This design was run with modified .lib files in place of the original ASAP7 PDK's. Gate delays, capacitances and power were changed (see the excerpt below), so these are not the results of the original ASAP7. The PDK's .lef, .gds and wire RC files are unchanged.

$ cat config.mk
export PLATFORM = asap7
export DESIGN_NAME = wb_write_sequencer
export DESIGN_NICKNAME = d
export VERILOG_FILES = /design/src/rtl/wb_write_sequencer.sv
export SDC_FILE = /design/constraint.sdc
export NUM_CORES = 1
export LEC_CHECK = 0
export ABC_AREA = 1
export BC_NLDM_LIB_FILES = /design/modified/asap7sc7p5t_AO_RVT_FF_nldm_211120.lib /design/modified/asap7sc7p5t_INVBUF_RVT_FF_nldm_220122.lib /design/modified/asap7sc7p5t_OA_RVT_FF_nldm_211120.lib /design/modified/asap7sc7p5t_SIMPLE_RVT_FF_nldm_211120.lib /design/modified/asap7sc7p5t_SEQ_RVT_FF_nldm_220123.lib
export BUFFER_PORTS_ARGS = -buffer_cell BUFx3_ASAP7_75t_R
export CORE_MARGIN = 0.75
export CORE_UTILIZATION = 53
export CORNER = BC
export CTS_CLUSTER_DIAMETER = 5
export DETAILED_ROUTE_END_ITERATION = 16
export PLACE_DENSITY = 0.77
export RECOVER_POWER = 50
export SYNTH_ARGS = -nofsm -noshare
export SYNTH_HDL_FRONTEND = slang
export SYNTH_SLANG_ARGS = --single-unit
$ cat constraint.sdc
# times in ps, capacitances in fF
create_clock -name clk -period 320 [get_ports clk]
set_input_delay 48 -clock clk [delete_from_list [all_inputs] [get_ports clk]]
set_output_delay 48 -clock clk [all_outputs]
set_load 5 [all_outputs]
$ cat src/rtl/wb_write_sequencer.sv
// Write-back sequencer: buffers execution results in a small circular FIFO,
// issues them to the register file one per cycle, and forwards queued values
// onto the decode-stage read ports so reads never see stale data.
module wb_write_sequencer #(
    parameter int DATA_W = 16,
    parameter int ADDR_W = 4,
    parameter int DEPTH  = 2
) (
    input  logic                        clk,
    input  logic                        reset_n,
    input  logic                        resValid,
    output logic                        resReady,
    input  logic [1:0]                  resOp,
    input  logic [ADDR_W-1:0]           resDest,
    input  logic [DATA_W-1:0]           resData,
    input  logic [DATA_W-1:0]           resR0Data,
    input  logic                        stall,
    output logic [1:0]                  registerWrite,
    output logic [ADDR_W-1:0]           regWriteLocal,
    output logic [DATA_W-1:0]           dataWrite,
    output logic [DATA_W-1:0]           r0Write,
    input  logic [ADDR_W-1:0]           fwdAddr1,
    input  logic [ADDR_W-1:0]           fwdAddr2,
    input  logic [DATA_W-1:0]           fwdRaw1,
    input  logic [DATA_W-1:0]           fwdRaw2,
    output logic [DATA_W-1:0]           fwdData1,
    output logic [DATA_W-1:0]           fwdData2,
    output logic [$clog2(DEPTH):0]      pending
);

    localparam int PTR_W = $clog2(DEPTH);
    localparam int CNT_W = PTR_W + 1;
    localparam logic [CNT_W-1:0] DEPTH_C = CNT_W'(DEPTH);
    localparam logic [CNT_W-1:0] CNT_ONE = CNT_W'(1);
    localparam logic [PTR_W-1:0] PTR_ONE = PTR_W'(1);

    // Entry storage, one field per array
    logic [1:0]        op_q   [DEPTH];
    logic [ADDR_W-1:0] dest_q [DEPTH];
    logic [DATA_W-1:0] data_q [DEPTH];
    logic [DATA_W-1:0] r0_q   [DEPTH];

    logic [PTR_W-1:0] rd_ptr_q, rd_ptr_d;
    logic [PTR_W-1:0] wr_ptr_q, wr_ptr_d;
    logic [CNT_W-1:0] count_q, count_d;

    logic       push;
    logic       pop;
    logic [1:0] push_op;

    // Ready comes only from the registered count; a same-cycle pop never frees space.
    assign resReady = reset_n && (count_q < DEPTH_C);
    // Op 00 handshakes but creates no entry.
    assign push     = resValid && resReady && (resOp != 2'b00);
    // Issue needs an entry present at the start of the cycle; never during reset.
    assign pop      = reset_n && !stall && (count_q != '0);
    // A dual write aimed at R0 collapses to an R0-only write so the R0 value wins.
    assign push_op  = ((resOp == 2'b11) && (resDest == '0)) ? 2'b10 : resOp;

    // Next-state pointers and occupancy
    always_comb begin
        rd_ptr_d = rd_ptr_q;
        wr_ptr_d = wr_ptr_q;
        count_d  = count_q;
        if (pop)  rd_ptr_d = rd_ptr_q + PTR_ONE;
        if (push) wr_ptr_d = wr_ptr_q + PTR_ONE;
        case ({push, pop})
            2'b10:   count_d = count_q + CNT_ONE;
            2'b01:   count_d = count_q - CNT_ONE;
            default: count_d = count_q;
        endcase
    end

    // Pointer/count registers and entry writes; reset wipes every field
    always_ff @(posedge clk) begin
        if (!reset_n) begin
            rd_ptr_q <= '0;
            wr_ptr_q <= '0;
            count_q  <= '0;
            for (int i = 0; i < DEPTH; i++) begin
                op_q[i]   <= '0;
                dest_q[i] <= '0;
                data_q[i] <= '0;
                r0_q[i]   <= '0;
            end
        end else begin
            rd_ptr_q <= rd_ptr_d;
            wr_ptr_q <= wr_ptr_d;
            count_q  <= count_d;
            if (push) begin
                op_q[wr_ptr_q]   <= push_op;
                dest_q[wr_ptr_q] <= resDest;
                data_q[wr_ptr_q] <= resData;
                r0_q[wr_ptr_q]   <= resR0Data;
            end
        end
    end

    // Head entry drives the write port; the command is 00 unless it is popping
    always_comb begin
        registerWrite = pop ? op_q[rd_ptr_q] : 2'b00;
        regWriteLocal = dest_q[rd_ptr_q];
        dataWrite     = data_q[rd_ptr_q];
        r0Write       = r0_q[rd_ptr_q];
        pending       = count_q;
    end

    // Walk valid entries oldest to newest so the newest match overrides.
    function automatic logic [DATA_W-1:0] fwd_lookup(
        input logic [ADDR_W-1:0] addr,
        input logic [DATA_W-1:0] raw
    );
        logic [DATA_W-1:0] res;
        logic [PTR_W-1:0]  idx;
        res = raw;
        for (int i = 0; i < DEPTH; i++) begin
            idx = rd_ptr_q + PTR_W'(i);
            if (reset_n && (CNT_W'(i) < count_q)) begin
                if (op_q[idx][1] && (addr == '0))
                    res = r0_q[idx];
                if (op_q[idx][0] && (dest_q[idx] == addr))
                    res = data_q[idx];
            end
        end
        return res;
    endfunction

    // Independent forwarding mux per read port
    always_comb begin
        fwdData1 = fwd_lookup(fwdAddr1, fwdRaw1);
        fwdData2 = fwd_lookup(fwdAddr2, fwdRaw2);
    end

endmodule
$ cat asap7_excerpts/config.mk
# Excerpt of asap7/config.mk
# The design's config.mk overrides what is set with ?=.
export DONT_USE_CELLS          = *x1p*_ASAP7* *xp*_ASAP7*
export DONT_USE_CELLS          += SDF* ICG*
export MIN_ROUTING_LAYER       ?= M2
export MIN_CLK_ROUTING_LAYER   ?= M4
export MAX_ROUTING_LAYER       ?= M7
$ cat asap7_excerpts/tech.lef
# Excerpt of asap7/lef/asap7_tech_1x_201209.lef
LAYER M2
  TYPE ROUTING ;
  DIRECTION HORIZONTAL ;
  WIDTH 0.018 ;
  PITCH 0.045 0.036 ;
END M2
LAYER M3
  TYPE ROUTING ;
  DIRECTION VERTICAL ;
  PITCH 0.036 ;
  WIDTH 0.018 ;
END M3
LAYER M4
  TYPE ROUTING ;
  DIRECTION HORIZONTAL ;
  PITCH 0.048 ;
  WIDTH 0.024 ;
END M4
LAYER M5
  TYPE ROUTING ;
  DIRECTION VERTICAL ;
  PITCH 0.048 ;
  WIDTH 0.024 ;
END M5
LAYER M6
  TYPE ROUTING ;
  DIRECTION HORIZONTAL ;
  PITCH 0.064 ;
  WIDTH 0.032 ;
END M6
LAYER M7
  TYPE ROUTING ;
  DIRECTION VERTICAL ;
  PITCH 0.064 ;
  WIDTH 0.032 ;
  TYPE ROUTING ;
  DIRECTION VERTICAL ;
END M7
# Excerpt of asap7/lef/asap7sc7p5t_28_R_1x_220121a.lef
SITE asap7sc7p5t
  CLASS CORE ;
  SIZE 0.054 BY 0.270 ;
END asap7sc7p5t
$ cat asap7_excerpts/setRC.tcl
# Excerpt of asap7/setRC.tcl
# kohm/um and fF/um, for estimates until the routed wires are extracted.
set_layer_rc -layer M2 -resistance 4.62311E-02 -capacitance 1.84542E-01
set_layer_rc -layer M3 -resistance 3.63251E-02 -capacitance 1.53955E-01
set_layer_rc -layer M4 -resistance 2.03083E-02 -capacitance 1.89434E-01
set_layer_rc -layer M5 -resistance 1.93005E-02 -capacitance 1.71593E-01
set_layer_rc -layer M6 -resistance 1.18619E-02 -capacitance 1.76146E-01
set_layer_rc -layer M7 -resistance 1.25311E-02 -capacitance 1.47030E-01
set_wire_rc -signal -resistance 3.23151E-02 -capacitance 1.73323E-01
set_wire_rc -clock -resistance 5.13971E-02 -capacitance 1.44549E-01
$ cat asap7_excerpts/modified/cells.lib
/* Modified .lib (not the original ASAP7 values) */
/* Excerpt of the modified library that the flow read. Cells: for some kinds of gate, the type with
   the most instances after synthesis of the first run. Some cells of the worst setup path after
   layout of the first run are included. Some of that path's arcs have their delay table, with only
   the index points near the path's slews and loads. The other tables are samples, cut to their
   first index points. Units and nominal conditions, the same in each file, are given once.
   Everything else is left out. */
/* /design/modified/asap7sc7p5t_AO_RVT_FF_nldm_211120.lib (modified) */
library (asap7sc7p5t_AO_RVT_FF_nldm_211120) {
  delay_model : table_lookup;
  capacitive_load_unit (1,ff);
  leakage_power_unit : "1pW";
  time_unit : "1ps";
  voltage_unit : "1V";
  nom_voltage : 0.77;
  lu_table_template (delay_template_7x7_x1) {
    variable_1 : input_net_transition;
    variable_2 : total_output_net_capacitance;
  }
  power_lut_template (power_template_7x7_x1) {
    variable_1 : input_transition_time;
    variable_2 : total_output_net_capacitance;
  }
  cell (AOI21x1_ASAP7_75t_R) {
    area : 0.11664;
    leakage_power () {
      value : 77.5609;
    }
    pin (Y) {
      direction : output;
      function : "(!A1 * !B) + (!A2 * !B)";
      timing () {
        related_pin : "A2";
        timing_sense : negative_unate;
        timing_type : combinational;
        cell_rise (delay_template_7x7_x1) {
          index_1 ("20, 40");
          index_2 ("0.36, 0.72, 1.44");
          values ( \
            "11.18, 12.5956, 15.1905", \
            "13.9865, 15.6924, 18.836" \
          );
        }
      }
      internal_power () {
        related_pin : "B";
        when : "(!A1 * !A2)";
        rise_power (power_template_7x7_x1) {
          index_1 ("5, 10, 20");
          index_2 ("0.36, 0.72, 1.44");
          values ( \
            "0.191632, 0.194453, 0.197386", \
            "0.188407, 0.189972, 0.192734", \
            "0.190912, 0.191472, 0.192476" \
          );
        }
      }
    }
    pin (A1) {
      direction : input;
      capacitance : 1.47535;
    }
    pin (A2) {
      direction : input;
      capacitance : 1.29683;
    }
    pin (B) {
      direction : input;
      capacitance : 1.47753;
    }
  }
}
/* /design/modified/asap7sc7p5t_INVBUF_RVT_FF_nldm_220122.lib (modified) */
library (asap7sc7p5t_INVBUF_RVT_FF_nldm_211120) {
  lu_table_template (delay_template_7x7_x1) {
    variable_1 : input_net_transition;
    variable_2 : total_output_net_capacitance;
  }
  cell (BUFx2_ASAP7_75t_R) {
    area : 0.0729;
    leakage_power () {
      value : 109.593;
    }
    pin (Y) {
      direction : output;
      function : "A";
    }
    pin (A) {
      direction : input;
      capacitance : 0.513567;
    }
  }
  cell (BUFx3_ASAP7_75t_R) {
    area : 0.08748;
    pin (Y) {
      direction : output;
      function : "A";
      timing () {
        related_pin : "A";
        timing_sense : positive_unate;
        timing_type : combinational;
        cell_rise (delay_template_7x7_x1) {
          index_1 ("10, 20");
          index_2 ("2.88, 5.76, 11.52");
          values ( \
            "15.6643, 18.7243, 24.3498", \
            "18.5447, 21.6181, 27.198" \
          );
        }
      }
    }
    pin (A) {
      direction : input;
      capacitance : 0.617227;
    }
  }
  cell (INVx1_ASAP7_75t_R) {
    area : 0.04374;
    leakage_power () {
      value : 26.4191;
    }
    pin (Y) {
      direction : output;
      function : "!A";
      timing () {
        related_pin : "A";
        timing_sense : negative_unate;
        timing_type : combinational;
        cell_rise (delay_template_7x7_x1) {
          index_1 ("5, 10, 20");
          index_2 ("0.72, 1.44");
          values ( \
            "7.05284, 9.73459", \
            "9.05991, 12.0182", \
            "11.9003, 15.8298" \
          );
        }
      }
    }
    pin (A) {
      direction : input;
      capacitance : 0.786273;
    }
  }
}
/* /design/modified/asap7sc7p5t_OA_RVT_FF_nldm_211120.lib (modified) */
library (asap7sc7p5t_OA_RVT_FF_nldm_211120) {
  lu_table_template (delay_template_7x7_x1) {
    variable_1 : input_net_transition;
    variable_2 : total_output_net_capacitance;
  }
  cell (OA21x2_ASAP7_75t_R) {
    area : 0.10206;
    leakage_power () {
      value : 176.406;
    }
    pin (Y) {
      direction : output;
      function : "(A1 * B) + (A2 * B)";
      timing () {
        related_pin : "A1";
        timing_sense : positive_unate;
        timing_type : combinational;
        cell_rise (delay_template_7x7_x1) {
          index_1 ("5, 10");
          index_2 ("1.44, 2.88, 5.76");
          values ( \
            "27.9308, 32.4499, 40.1909", \
            "30.5406, 35.0609, 42.7958" \
          );
        }
      }
    }
    pin (A1) {
      direction : input;
      capacitance : 0.649275;
    }
    pin (A2) {
      direction : input;
      capacitance : 0.680915;
    }
    pin (B) {
      direction : input;
      capacitance : 0.668137;
    }
  }
}
/* /design/modified/asap7sc7p5t_SIMPLE_RVT_FF_nldm_211120.lib (modified) */
library (asap7sc7p5t_SIMPLE_RVT_FF_nldm_250407) {
  lu_table_template (delay_template_7x7) {
    variable_1 : input_net_transition;
    variable_2 : total_output_net_capacitance;
  }
  power_lut_template (power_template_7x7) {
    variable_1 : input_transition_time;
    variable_2 : total_output_net_capacitance;
  }
  cell (AND3x1_ASAP7_75t_R) {
    area : 0.08748;
    cell_leakage_power : 50.941;
    leakage_power () {
      value : 50.941;
    }
    pin (Y) {
      direction : output;
      function : "(A * B * C)";
      timing () {
        related_pin : "A";
        timing_sense : positive_unate;
        timing_type : combinational;
        cell_rise (delay_template_7x7) {
          index_1 ("5, 10, 20");
          index_2 ("0.72, 1.44");
          values ( \
            "23.8913, 27.7742", \
            "25.7959, 29.6573", \
            "29.5714, 33.453" \
          );
        }
      }
    }
    pin (A) {
      direction : input;
      capacitance : 0.725187;
    }
    pin (B) {
      direction : input;
      capacitance : 0.679816;
    }
    pin (C) {
      direction : input;
      capacitance : 0.716413;
    }
  }
  cell (NAND2x1_ASAP7_75t_R) {
    area : 0.08748;
    cell_leakage_power : 69.3717;
    leakage_power () {
      value : 69.3717;
    }
    pin (Y) {
      direction : output;
      function : "(!A) + (!B)";
    }
    pin (A) {
      direction : input;
      capacitance : 0.927923;
    }
    pin (B) {
      direction : input;
      capacitance : 0.929273;
    }
  }
  cell (NAND2x2_ASAP7_75t_R) {
    area : 0.1458;
    pin (Y) {
      direction : output;
      function : "(!A) + (!B)";
      timing () {
        related_pin : "B";
        timing_sense : negative_unate;
        timing_type : combinational;
        cell_fall (delay_template_7x7) {
          index_1 ("20, 40, 80");
          index_2 ("5.76, 11.52");
          values ( \
            "21.955, 31.6799", \
            "27.6008, 40.1261", \
            "34.2238, 50.9069" \
          );
        }
      }
    }
    pin (A) {
      direction : input;
      capacitance : 1.80522;
    }
    pin (B) {
      direction : input;
      capacitance : 1.91071;
    }
  }
  cell (NOR2x1_ASAP7_75t_R) {
    area : 0.08748;
    cell_leakage_power : 72.9379;
    leakage_power () {
      value : 72.9379;
    }
    pin (Y) {
      direction : output;
      function : "(!A * !B)";
      timing () {
        related_pin : "B";
        timing_sense : negative_unate;
        timing_type : combinational;
        cell_rise (delay_template_7x7) {
          index_1 ("10, 20, 40");
          index_2 ("1.44, 2.88");
          values ( \
            "10.9389, 15.365", \
            "13.8069, 18.9873", \
            "17.5227, 24.287" \
          );
        }
        cell_fall (delay_template_7x7) {
          index_1 ("20, 40");
          index_2 ("1.44, 2.88, 5.76");
          values ( \
            "13.2547, 18.1079, 26.1131", \
            "16.8396, 23.2086, 33.1228" \
          );
        }
      }
      internal_power () {
        related_pin : "B";
        rise_power (power_template_7x7) {
          index_1 ("5, 10, 20");
          index_2 ("0.72, 1.44");
          values ( \
            "0.623571, 0.637982", \
            "0.607549, 0.6195", \
            "0.604718, 0.610782" \
          );
        }
      }
    }
    pin (A) {
      direction : input;
      capacitance : 1.18749;
    }
    pin (B) {
      direction : input;
      capacitance : 1.20357;
    }
  }
  cell (NOR2x2_ASAP7_75t_R) {
    area : 0.1458;
    pin (Y) {
      direction : output;
      function : "(!A * !B)";
      timing () {
        related_pin : "A";
        timing_sense : negative_unate;
        timing_type : combinational;
        cell_fall (delay_template_7x7) {
          index_1 ("20, 40, 80");
          index_2 ("1.44, 2.88");
          values ( \
            "12.4301, 15.1032", \
            "15.9819, 19.4979", \
            "20.8065, 25.348" \
          );
        }
      }
    }
    pin (A) {
      direction : input;
      capacitance : 2.29806;
    }
    pin (B) {
      direction : input;
      capacitance : 2.42697;
    }
  }
  cell (OR4x1_ASAP7_75t_R) {
    area : 0.10206;
    cell_leakage_power : 55.9979;
    leakage_power () {
      value : 55.9979;
    }
    pin (Y) {
      direction : output;
      function : "(A) + (B) + (C) + (D)";
      timing () {
        related_pin : "A";
        timing_sense : positive_unate;
        timing_type : combinational;
        cell_rise (delay_template_7x7) {
          index_1 ("5, 10, 20");
          index_2 ("0.72, 1.44");
          values ( \
            "18.9299, 22.8384", \
            "21.6347, 25.5479", \
            "25.3631, 29.3543" \
          );
        }
      }
    }
    pin (A) {
      direction : input;
      capacitance : 0.814593;
    }
    pin (B) {
      direction : input;
      capacitance : 0.76092;
    }
    pin (C) {
      direction : input;
      capacitance : 0.759294;
    }
    pin (D) {
      direction : input;
      capacitance : 0.781749;
    }
  }
}
/* /design/modified/asap7sc7p5t_SEQ_RVT_FF_nldm_220123.lib (modified) */
library (asap7sc7p5t_SEQ_RVT_FF_nldm_220123) {
  lu_table_template (delay_template_7x7) {
    variable_1 : input_net_transition;
    variable_2 : total_output_net_capacitance;
  }
  power_lut_template (passive_power_template_7x1) {
    variable_1 : input_transition_time;
  }
  cell (DFFHQNx1_ASAP7_75t_R) {
    area : 0.2916;
    leakage_power () {
      value : 200.428;
    }
    pin (QN) {
      direction : output;
      function : "IQN";
    }
    pin (CLK) {
      direction : input;
      capacitance : 0.584651;
      internal_power () {
        when : "(!D * !QN)";
        fall_power (passive_power_template_7x1) {
          index_1 ("5, 10");
          values ( \
            "0.452562, 0.448909" \
          );
        }
      }
    }
    pin (D) {
      direction : input;
      capacitance : 0.695912;
    }
    ff (IQN,IQNN) {
      clocked_on : "CLK";
      next_state : "!D";
    }
  }
  cell (DFFHQNx3_ASAP7_75t_R) {
    area : 0.32076;
    pin (QN) {
      direction : output;
      function : "IQN";
      timing () {
        related_pin : "CLK";
        timing_sense : non_unate;
        timing_type : rising_edge;
        cell_fall (delay_template_7x7) {
          index_1 ("10, 20, 40");
          index_2 ("1.44, 2.88");
          values ( \
            "79.7728, 85.2457", \
            "84.3864, 89.8619", \
            "91.0128, 96.4859" \
          );
        }
      }
    }
    pin (CLK) {
      direction : input;
      capacitance : 0.584835;
    }
    pin (D) {
      direction : input;
      capacitance : 0.696238;
    }
    ff (IQN,IQNN) {
      clocked_on : "CLK";
      next_state : "!D";
    }
  }
}
The following results are with the modified .lib, not the original.
## After elaboration in Yosys (flattened, before gate mapping)

Memory sizes are Yosys's and may differ from the RTL's. A register that Yosys moved wholly into a read port is not among the register bits.
Cells that the tools add are included.

- Register bits after elaboration: 4
- Latch bits: 0
- RAM bits: 76
- Memory bits (read-only): 0
- Input bits: 82
- Output and inout bits: 73
- Logic and storage cells: 87
- Memories: 4

Memories:

| memory | words | bits a word | rd ports | clocked after memory_dff | wr ports | RTL line | RTL |
|---|---|---|---|---|---|---|---|
| data_q | 2 | 16 | 2 | 1 | 2 | 40 | `logic [DATA_W-1:0] data_q [DEPTH];` |
| r0_q | 2 | 16 | 2 | 1 | 2 | 41 | `logic [DATA_W-1:0] r0_q [DEPTH];` |
| dest_q | 2 | 4 | 2 | 1 | 2 | 39 | `logic [ADDR_W-1:0] dest_q [DEPTH];` |
| op_q | 2 | 2 | 2 | 1 | 2 | 38 | `logic [1:0] op_q [DEPTH];` |

- $add $sub $neg: 4
- Multiply operators: 0
- Divide/modulo/power cells: 0
- Magnitude comparators: 3
- Equal/unequal tests: 7
- Shifts and indexed selects: 0
- Mux-type cells: 39
- Bitwise operators: 0
- Reduce and logical (&&, ||, !) cells: 27

Operator list:

| kind | number |
|---|---|
| 2-to-1 mux 16 bit | 14 |
| OR reduction 16 bit | 2 |
| 2-to-1 mux 1 bit | 20 |
| == test 4 bit | 4 |
| logical AND 1 bit | 16 |
| zero test 4 bit | 3 |
| 2-to-1 mux 2 bit | 3 |
| nonzero test 2 bit | 3 |
| == test 2 bit (second input constant) | 2 |
| < comparator 1 x 2 -> 1 bit (first input constant) | 2 |
| 2-to-1 mux 4 bit | 1 |
| one-hot mux 2 bit (2 select lines) | 1 |
| OR reduction 4 bit | 1 |
| adder 1 bit (second input constant) | 2 |
| adder 2 x 1 -> 2 bit (second input constant) | 1 |
| == test 2 x 1 -> 1 bit (second input constant) | 1 |
| < comparator 2 bit (second input constant) | 1 |
| OR reduction 2 bit | 1 |
| subtractor 2 x 1 -> 2 bit (second input constant) | 1 |
| zero test 1 bit | 1 |

## Longest topological paths before layout

Gate-level depths: netlist of the first run.

- Depth after elaboration: 9
- Gate-level depth with buffers: 13
- Mapped depth without buffers: 10

## Least setup slack after synthesis of the first run

Ideal clock, no wire load.

- Path type: reg2out
- Start: memory dest_q[0][3]
- End: output port fwdData1[5]
- Arrival time: 319.2 ps
- Data required time: 272.0 ps
- Slack: -47.2 ps
- Cell stages (with the launch flop): 12
- Path buffers: 1
- Cell sequence: DFFHQNx1 INVx2 NAND2x2 NAND2x2 NOR2x1 NOR2x1 NOR2x2 BUFx4f AOI21x1 NOR2x1 NAND2x1 AOI21x1

RTL lines:

| what | RTL line | RTL |
|---|---|---|
| from (decl) | 39 |  |
| to (decl) | 26 | `output logic [DATA_W-1:0] fwdData1,` |

## The excerpt's cells in the synthesized netlist of the first run

Cells by type:

| library cell | number | area (µm²) |
|---|---|---|
| NOR2x1 | 182 | 15.921 |
| AOI21x1 | 154 | 17.963 |
| INVx1 | 146 | 6.386 |
| NAND2x1 | 144 | 12.597 |
| DFFHQNx1 | 81 | 23.620 |
| BUFx2 | 59 | 4.301 |
| BUFx3 | 18 | 1.575 |
| NAND2x2 | 15 | 2.187 |
| NOR2x2 | 15 | 2.187 |
| OA21x2 | 6 | 0.612 |
| AND3x1 | 3 | 0.262 |
| OR4x1 | 1 | 0.102 |
| other types (14) | 319 | 38.637 |
| total | 1143 | 126.350 |

## Slew, load and delay along the final worst setup path of the first run

Loads are pin plus wire capacitance. Wire resistance can move a delay away from a plain table lookup.

- Path type: reg2out
- Clock arrival at the launching flip-flop: 51.8 ps

Arc by arc:

| library cell | pins | edges | wire delay to the input (ps) | input transition (ps) | fanout | load capacitance (fF) | cell delay (ps) |
|---|---|---|---|---|---|---|---|
| DFFHQNx3 | CLK -> QN | rise -> fall | 0.0 | 24.3 | 2 | 1.99 | 87.9 |
| BUFx6f | A -> Y | fall -> fall | 0.2 | 32.8 | 7 | 7.92 | 23.1 |
| BUFx6f | A -> Y | fall -> fall | 0.8 | 12.3 | 2 | 4.50 | 15.7 |
| NAND2x2 | B -> Y | fall -> rise | 0.5 | 8.3 | 2 | 3.02 | 15.1 |
| NAND2x2 | B -> Y | rise -> fall | 0.3 | 25.8 | 5 | 6.10 | 24.0 |
| NOR2x1 | B -> Y | fall -> rise | 0.7 | 32.8 | 1 | 1.46 | 16.2 |
| NOR2x1 | B -> Y | rise -> fall | 0.1 | 20.8 | 1 | 2.04 | 15.4 |
| NAND2x2 | B -> Y | fall -> rise | 0.2 | 19.1 | 1 | 3.15 | 20.4 |
| NOR2x2 | A -> Y | rise -> fall | 0.7 | 26.1 | 1 | 2.37 | 15.3 |
| BUFx12f | A -> Y | fall -> fall | 0.2 | 16.5 | 16 | 21.84 | 17.4 |
| NAND2x1 | B -> Y | fall -> rise | 11.9 | 40.1 | 1 | 0.95 | 22.8 |
| NAND2x1 | A -> Y | rise -> fall | 0.0 | 25.0 | 1 | 1.53 | 16.0 |
| AOI21x1 | A2 -> Y | fall -> rise | 0.1 | 22.5 | 1 | 0.88 | 13.5 |
| BUFx3 | A -> Y | rise -> rise | 0.1 | 19.4 | 1 | 5.23 | 20.6 |

- Arrival time: 391.5 ps
- Data required time: 272.0 ps
- Slack: -119.5 ps

The following results are with the modified .lib, not the original.
==> results.ini, run 1 <==
[run_status]
violations = setup timing
status = complete, but fails checks

[sta]
worst_pin_slew_ps = 173
slew_viol_final = 0
fmax_mhz = 2280
hold_slack_ps = 3.93
hold_viol = 0
max_slew_margin_pct = 45.9
finalClockSkew_ps = 2.58
setup_violations = 65
fin_crit_sh_pct = 137
rsz0062_at_grt = yes
min_period_ps = 439
setup_ws_ps = -119

[global_routing]
grt_max_degree = 76
track_usage_pct = 13.2
overflow = 0
grt_first_pass_wirelength_mm = 4.84
grt_pass1_vias = 9851

[setup_path]
r2r_slack_ps = 14
path_class = reg2out
crit_fanout = 16
crit_arrival_ps = 392
r2r-start = pending[1]$_SDFFE_PN0P_
end_kind = output port
regToRegEndpoint = data_q[0][15]$_SDFFCE_PN0P_
cp_data_required_time_ps = 272
startpoint_type = flop
rr_worst_depth = 6

[logic_synthesis]
synth_fa_ha_area_share_pct = 0
ys_seq_elements = 81
synth.distinct_cells = 26
synth_comb_area_leader = simple AND/OR/NAND/NOR gates
syn-num-nets = 1225
synth_top_cell_by_area = DFFHQNx1
synth_area_per_cell_um2 = 0.111
synth-xor-area-share_pct = 0
synth_compound_area_share_pct = 29.3
syn_area_um2 = 126
syn_inst = 1143
synth_sequential_area_ratio_pct = 18.7
ys_warn_count = 1
yosys.area.top_type_share_pct = 18.7
synth.area.top_cells = DFFHQNx1 19%, AOI21x1 14%, NOR3x1 13%
synth-simple-area-share_pct = 39.3

[hold_path]
hp-start = resDest[1]
min_to = dest_q[0][1]$_SDFFCE_PN0P_
worstHoldPathCells = 2
hold_class = in2reg

[placement]
io_buffers = 154
dpl-instance-area_um2 = 149
hpwl_mm = 2.45
gp_congestion = 0.608
dpl.cell_count = 1449

[routing]
drtIter0Drc = 172
final_antenna_net_count = 0
detail_route.first_pass.iterations = 4
wirelength_mm = 3.23
viasPerCell = 7.29
wl_per_cell_um = 2.17
remaining_drc_errors = 0
route.vias.total = 10900

[clock_network]
cts_tree = done
cts.htree.levels = 3
cts_root_buf = BUFx4
clk_pin_slew_ps = 24
cts_sinks = 81
insertion_delay_ps = 49
cts_buffer_depth = 2
cts_buffers = 9

[cells_and_area]
finish.instance_area_um2 = 160
finalNonFillerCells = 1489
nets = 1455
n_antenna_cell = 0
drive_gt1_share_pct = 33.9
syn_to_final_growth_pct = 26.6
fillers = 1165

[floorplan]
core.rowCount = 56
ios = 155
floorplan.initialDensity_pct = 54.3
die_h_um = 16.9
fp.coreArea_um2 = 233
dieArea_um2 = 287
die_x_um = 16.9

[power]
p_leak_nw = 130
ir_drop_v = 0.00343
p_per_area_nw_per_um2 = 7770
finalPower_mw = 1.24

[run]
maxCapViolCount = 0

## final cells by class
type	count	area [um2]	share of cell area, %
clock inverters	2	0.190	0.118
clock buffers	13	2.08	1.30
inverters	162	7.61	4.76
flip-flops and latches	81	23.7	14.8
well taps	112	3.27	2.04
repair buffers	315	34.1	21.3
multi-input cells	804	89.0	55.6
## Yosys cell counts
| library cell | count |
|---|---|
| DFFHQNx1 | 81 |
| BUFx6f | 11 |
| NOR2x2 | 15 |
| AOI211x1 | 2 |
| BUFx4f | 5 |
| AO32x1 | 74 |
| AND2x2 | 1 |
| INVx3 | 2 |
| NOR3x1 | 102 |
| AO21x1 | 101 |
| BUFx5 | 1 |
| NOR2x1 | 182 |
| AOI21x1 | 154 |
| AND3x1 | 3 |
| BUFx12f | 2 |
| NAND2x1 | 144 |
| OA21x2 | 6 |
| OR4x1 | 1 |
| AO22x1 | 2 |
| BUFx2 | 59 |
| AOI221x1 | 1 |
| OAI21x1 | 1 |
| INVx1 | 146 |
| INVx2 | 14 |
| NAND2x2 | 15 |
| BUFx3 | 18 |
## what timing repair did
action                                 4_1_cts  5_1_grt
gates cloned                                 5        4
resized for setup                           77       97
hold buffers                                 0        0
endpoints found under the hold margin        0        0
setup endpoints to repair                   63       65
setup buffers                                7       20
pin swaps                                   11       27
## state kept, by name (all words and copies together) (netlist names), named ones only
signal and cells:
rd_ptr_q 1, r0_q 32, pending 2, op_q 4
data_q 32, dest_q 8, wr_ptr_q 1
## worst max-delay path by stage
stage	from	endpoint	slack (ps)	cells after the start
after global placement	flop	fwdData1[8]	-47	13
after detailed placement	flop	fwdData1[4]	-49	14
after floorplan	dest_q[0][2]$_SDFFCE_PN0P_	fwdData2[11]	-37	11
after global routing	flop	fwdData1[10]	-125	14
after CTS	flop	fwdData1[13]	-107	14
final	flop	fwdData1[10]	-119	13
## layout by cell type (no fill, tap or decap), types with 6 or more instances in the layout
master,Yosys,routed
BUFx3,18,216
NOR2x1,182,161
AOI21x1,154,154
NAND2x1,144,136
INVx1,146,129
NOR3x1,102,101
DFFHQNx1,81,79
BUFx6f,11,76
AO32x1,74,74
AO21x1,101,66
NOR2x2,15,36
AO21x2,0,35
INVx2,14,30
NAND2x2,15,23
BUFx12f,2,12
BUFx4,0,9
BUFx2,59,7
OA21x2,6,6
## per-stage QoR
step | setup TNS [ps] | utilization (%) | worst slack (ps)
after floorplan | -1018 | - | -37.4
after global placement | -1382 | 64.1 | -46.5
after detailed placement | -1487 | 64.1 | -49.1
after CTS | -3756 | 66.7 | -107
after global routing | -5135 | 68.7 | -125
final | -4697 | 68.7 | -119
## routing by layer
metal	wire (um)	GRT usage, %	vias to the layer above
M7	0	0	-
M6	0	0	0
M5	84	2.66	0
M4	444	4.19	99
M3	1530	25.5	775
M2	1170	32.1	5744
M1	-	-	4235
## worst max-delay path, stage by stage (launching register included)
cell	delay [ps]
DFFHQNx3	88
BUFx6f	23
BUFx6f	16
NAND2x2	15
NAND2x2	24
NOR2x1	16
NOR2x1	15
NAND2x2	20
NOR2x2	15
BUFx12f	17
NAND2x1	23
NAND2x1	16
AOI21x1	14
BUFx3	21
## cell families after synthesis
| group | count (synthesis) |
|---|---|
| compound gates | 341 |
| buf+inv | 258 |
| flops | 81 |
| simple gates | 463 |
## power by group
group / leakage, nW / switching [mW] / total (mW) / internal (mW)
clock network: 2.46 / 0.148 / 0.311 / 0.164
logic: 109 / 0.411 / 0.663 / 0.252
registers: 17.9 / 0.0143 / 0.268 / 0.254
Power figures use the tool's default switching activity.
==> run 2, diff against run 1 <==
--- a/config.mk
+++ b/config.mk
@@ -15,3 +15,3 @@
 export DETAILED_ROUTE_END_ITERATION = 16
-export PLACE_DENSITY = 0.77
+export PLACE_DENSITY = 0.78
 export RECOVER_POWER = 50
--- a/constraint.sdc
+++ b/constraint.sdc
@@ -4,2 +4,2 @@
 set_output_delay 48 -clock clk [all_outputs]
-set_load 5 [all_outputs]
+set_load 10 [all_outputs]
The following results are with the modified .lib, not the original.
==> results.ini, run 2 (synthesized netlist as in run 1, its figures left out) <==
[sta]
fin_crit_sh_pct = 137  ; -0.49 points
fin_tns_setup_ps = -4877  ; -180 ps
finalClockSkew_ps = 2.97  ; +0.398 ps
rsz0062_at_grt = yes
hold_slack_ps = 4.59  ; +0.662 ps
setup_violations = 64  ; -1.5%
worst_pin_slew_ps = 122  ; -51.4 ps
slew_viol_final = 0  ; unchanged
min_period_ps = 438  ; -1.57 ps
fmax_mhz = 2280  ; +0.36%
setup_ws_ps = -118  ; +1.57 ps
max_slew_margin_pct = 61.9  ; +16 points
hold_viol = 0  ; unchanged

[routing]
final_antenna_net_count = 0  ; unchanged
wl_m2_mm = 1.14  ; -3.1%
wirelength_mm = 3.23  ; -0.19%
wl_m4_um = 453  ; +2.0%
remaining_drc_errors = 0  ; unchanged
viasPerCell = 7.26  ; -0.41%
wl_m3_mm = 1.56  ; +1.6%
drtIter0Drc = 230  ; +34%
route.vias.total = 11000  ; +1.1%
detail_route.first_pass.iterations = 4  ; unchanged
wl_per_cell_um = 2.14  ; -1.6%

[floorplan]
ios = 155  ; unchanged
core.rowCount = 56  ; unchanged
die_x_um = 16.9  ; unchanged
fp.coreArea_um2 = 233  ; unchanged
floorplan.initialDensity_pct = 54.3  ; unchanged
die_h_um = 16.9  ; unchanged
dieArea_um2 = 287  ; unchanged

[setup_path]
startpoint_type = flop
crit_fanout = 18  ; +2
cp_data_required_time_ps = 272  ; about the same
crit_arrival_ps = 390  ; -2 ps
end_kind = output port
path_class = reg2out

[clock_network]
clk_pin_slew_ps = 22  ; -2 ps
cts_root_buf = BUFx4
cts_tree = done
insertion_delay_ps = 50  ; about the same
hold_buffers = 0  ; unchanged
cts.htree.levels = 3  ; unchanged
cts_sinks = 81  ; unchanged
cts_buffers = 9  ; unchanged
cts_buffer_depth = 2  ; unchanged

[cells_and_area]
final_cell_mix = 199 x BUFx3, 165 x NOR2x1, 154 x AOI21x1, 131 x INVx1, 120 x BUFx6f
fillers = 1127  ; -3.3%
multiInputGateArea_um2 = 90.1  ; +1.2%
syn_to_final_growth_pct = 30.7
final_common_cell = BUFx3
ff_latch_area_um2 = 23.7  ; unchanged
drive_gt1_share_pct = 36.3  ; +2.4 points
reg.largest.list = data_q (32), r0_q (32), dest_q (8)
finalNonFillerCells = 1511  ; +1.5%
n_antenna_cell = 0  ; unchanged
nets = 1478  ; +1.6%

[placement]
place_ws_ps = -60.0  ; -10.9 ps
io_buffers = 154  ; unchanged
dpl.cell_count = 1471  ; +1.5%
gp_congestion = 0.602  ; -1.0%
hpwl_mm = 2.47  ; +1.1%

[hold_path]
hold_class = in2reg

[power]
p_leak_nw = 136  ; +5.3%
p_per_area_nw_per_um2 = 8010  ; +3.1%
ir_drop_v = 0.00319  ; -7.0%

[global_routing]
grt_first_pass_wirelength_mm = 4.96  ; +2.5%
track_usage_pct = 13.4  ; +0.22 points
grt_max_degree = 76  ; unchanged
grt_pass1_vias = 9941  ; +0.91%
overflow = 0  ; unchanged

[run_status]
status = complete, but fails checks
violations = setup timing

[run]
maxCapViolCount = 0  ; unchanged

-- run 2: routing by layer --
layer	track usage, %	share of wire, %
M3	26.3	48
M6	0	0
M5	2.60	2.5
M4	3.14	14
M7	0	0
M2	33.3	35
-- run 2: cell type report --
type | instances | share of cell area (%)
Clock buffer | 11 | 1.09
Clock inverter | 3 | 0.159
Inverter | 162 | 4.58
Multi-Input combinational cell | 804 | 54.6
Sequential cell | 81 | 14.3
Tap cell | 112 | 1.98
Timing Repair Buffer | 338 | 23.3
-- run 2: worst paths after layout --
check,start,end,slack [ps],cells past startpoint
worst max register to register,pending[1]$_SDFFE_PN0P_,wr_ptr_q$_SDFFE_PN0P_,33,7
worst min register to register,pending[0]$_SDFFE_PN0P_,pending[0]$_SDFFE_PN0P_,75,2
worst min-delay path,resR0Data[0],r0_q[1][0]$_SDFFCE_PN0P_,5,2
worst max-delay path,flop,fwdData2[7],-118,13
-- run 2: where the power goes --
part           switching (mW)  internal (mW)  total, mW
Combinational           0.484          0.278      0.762
Sequential             0.0150          0.254      0.269
Clock                   0.147          0.145      0.292
-- run 2: worst max-delay path, cell delays in order, from the launching register on --
cell,delay (ps)
DFFHQNx3,91
BUFx6f,22
BUFx12f,15
BUFx12f,15
AOI21x1,26
NOR2x2,18
BUFx12f,21
NAND2x1,21
NAND2x1,16
AOI21x1,15
NOR2x1,11
NAND2x1,20
AOI21x1,11
BUFx4f,22
-- run 2: what timing repair did --
item / 4_1_cts / 5_1_grt
setup buffers: 13 / 15
gates resized for setup: 182 / 75
gates cloned: 6 / 2
setup endpoints to repair: 66 / 68
pin swaps: 30 / 27
-- run 2: per-stage QoR --
step	power, mW	util, %	cell area [um2]
floorplan	0.761	-	127
global placement	0.943	65.0	151
detailed placement	0.947	65.0	151
CTS	1.30	69.5	162
global route	1.36	71.0	165
finish	1.32	71.0	165
==> run 3, diff against run 2 <==
Settings changed: REMOVE_ABC_BUFFERS from default to 1.
The following results are with the modified .lib, not the original.
==> results.ini, run 3 (synthesized netlist as in run 1, its figures left out) <==
[run_status]
status = complete, but fails checks
violations = setup timing

[sta]
fmax_mhz = 2310  ; +1.0%
fin_crit_sh_pct = 135  ; -1.4 points
finalClockSkew_ps = 2.84  ; -0.131 ps
rsz0062_at_grt = yes
worst_pin_slew_ps = 122  ; +0.319 ps
slew_viol_final = 0  ; unchanged
setup_ws_ps = -113  ; +4.46 ps
setup_violations = 65  ; +1.6%
hold_viol = 0  ; unchanged
max_slew_margin_pct = 61.8  ; -0.10 points
min_period_ps = 433  ; -4.46 ps

[placement]
dpl.cell_count = 1478  ; +0.48%
io_buffers = 154  ; unchanged
hpwl_mm = 2.50  ; +1.1%
gp_congestion = 0.617  ; +2.6%

[floorplan]
core.rowCount = 56  ; unchanged
die_x_um = 16.9  ; unchanged
fp.coreArea_um2 = 233  ; unchanged
dieArea_um2 = 287  ; unchanged
die_h_um = 16.9  ; unchanged
ios = 155  ; unchanged
floorplan.initialDensity_pct = 54.3  ; unchanged

[routing]
wirelength_mm = 3.65  ; +13%
wl_m2_mm = 1.12  ; -1.6%
wl_m4_um = 536  ; +18%
viasPerCell = 7.58  ; +4.4%
final_antenna_net_count = 0  ; unchanged
wl_m3_mm = 1.88  ; +21%
remaining_drc_errors = 0  ; unchanged
wl_per_cell_um = 2.40  ; +12%
drtIter0Drc = 245  ; +6.5%
route.vias.total = 11500  ; +5.1%
detail_route.first_pass.iterations = 4  ; unchanged

[cells_and_area]
drive_gt1_share_pct = 38.9  ; +2.6 points
nets = 1486  ; +0.54%
fillers = 1011  ; -10%
reg.largest.list = data_q (32), r0_q (32), dest_q (8)
syn_to_final_growth_pct = 34.2
final_cell_mix = 189 x BUFx3, 154 x NOR2x1, 154 x AOI21x1, 134 x BUFx6f, 127 x INVx1
n_antenna_cell = 0  ; unchanged
final_common_cell = BUFx3
finalNonFillerCells = 1521  ; +0.66%

[global_routing]
track_usage_pct = 15.2  ; +1.8 points
grt_pass1_vias = 10800  ; +8.5%
grt_first_pass_wirelength_mm = 5.46  ; +10%
overflow = 0  ; unchanged
grt_max_degree = 46  ; -39%

[power]
ir_drop_v = 0.00307  ; -3.7%
p_leak_nw = 143  ; +5.0%
finalPower_mw = 1.37  ; +3.6%
p_per_area_nw_per_um2 = 8080  ; +0.85%

[clock_network]
cts_root_buf = BUFx4
cts_buffer_depth = 2  ; unchanged
cts_sinks = 81  ; unchanged
clk_pin_slew_ps = 24  ; +2 ps
insertion_delay_ps = 52  ; +2 ps
cts_buffers = 9  ; unchanged
cts.htree.levels = 3  ; unchanged
cts_tree = done

[setup_path]
path_class = reg2out
startpoint_type = flop
cp_data_required_time_ps = 272  ; about the same
crit_fanout = 7  ; -11
crit_arrival_ps = 385  ; -4 ps
end_kind = output port

[run]
maxCapViolCount = 0  ; unchanged

[hold_path]
hold_class = in2reg

==> run 3: cell count changes in the layout (fill, tap and decap cells not counted), sizes merged <==
| cell | change |
|---|---|
| BUF | +10 |
==> run 3: stage by stage <==
stage	TNS, ps	hold slack (ps)	util, %	area [um2]	worst slack, ps
2_1_floorplan	-43436	45.7	-	118	-600
3_3_place_gp	-1521	63.2	65.3	152	-51.5
3_5_place_dp	-1606	63.3	65.3	152	-53.5
4_1_cts	-3885	1.39	71.4	166	-107
5_1_grt	-4714	0.120	72.9	170	-124
6_report	-4077	2.64	72.9	170	-113
==> run 3: final cells by class <==
cell class	instances	area (um2)	area share [%]
multi-input cells	804	92.1	54.3
repair buffers	346	40.7	24.0
flip-flops and latches	81	23.7	14.0
inverters	162	7.67	4.52
well taps	112	3.27	1.93
clock buffers	13	1.97	1.16
clock inverters	3	0.233	0.138
==> run 3: report_power, final <==
group / switching [mW] / leakage (nW) / total, mW / internal, mW
clock: 0.157 / 2.31 / 0.312 / 0.155
combinational: 0.499 / 123 / 0.789 / 0.290
sequential: 0.0150 / 17.9 / 0.269 / 0.254
==> run 3: critical path, cell delays in order (launching register included) <==
cell and delay, ps:
DFFHQNx3 93, BUFx6f 27, NOR2x2 12, INVx3 9, NAND2x2 25, NOR2x1 17
NOR2x1 18, NOR2x2 17, BUFx6f 22, AOI21x1 13, NOR2x1 13, NAND2x1 24
AOI21x1 16, BUFx6f 21
==> run 3: per-layer routing <==
| metal | track usage, % | part of all wire [%] | vias up |
|---|---|---|---|
| M1 | - | - | 4295 |
| M2 | 33.5 | 31 | 6099 |
| M3 | 32.6 | 52 | 983 |
| M4 | 3.70 | 15 | 141 |
| M5 | 3.72 | 3.0 | 4 |
| M6 | 0 | 0.082 | 0 |
| M7 | 0 | 0 | - |
==> run 3: final timing paths <==
check | from | to | slack, ps | cells after the start
setup / recovery | flop | fwdData2[5] | -113 | 13
hold / removal | resR0Data[8] | r0_q[1][8]$_SDFFCE_PN0P_ | 3 | 2
setup reg to reg | pending[1]$_SDFFE_PN0P_ | pending[0]$_SDFFE_PN0P_ | 32 | 8
hold reg to reg | pending[0]$_SDFFE_PN0P_ | pending[0]$_SDFFE_PN0P_ | 74 | 2
==> run 3: timing repair <==
item | CTS | global route
hold buffers | 0 | 3
pin swaps | 46 | 31
endpoints found under the hold margin | 0 | 4
resized for setup | 266 | 62
setup buffers | 26 | 9
cloned | 5 | 2
setup endpoints to repair | 65 | 68
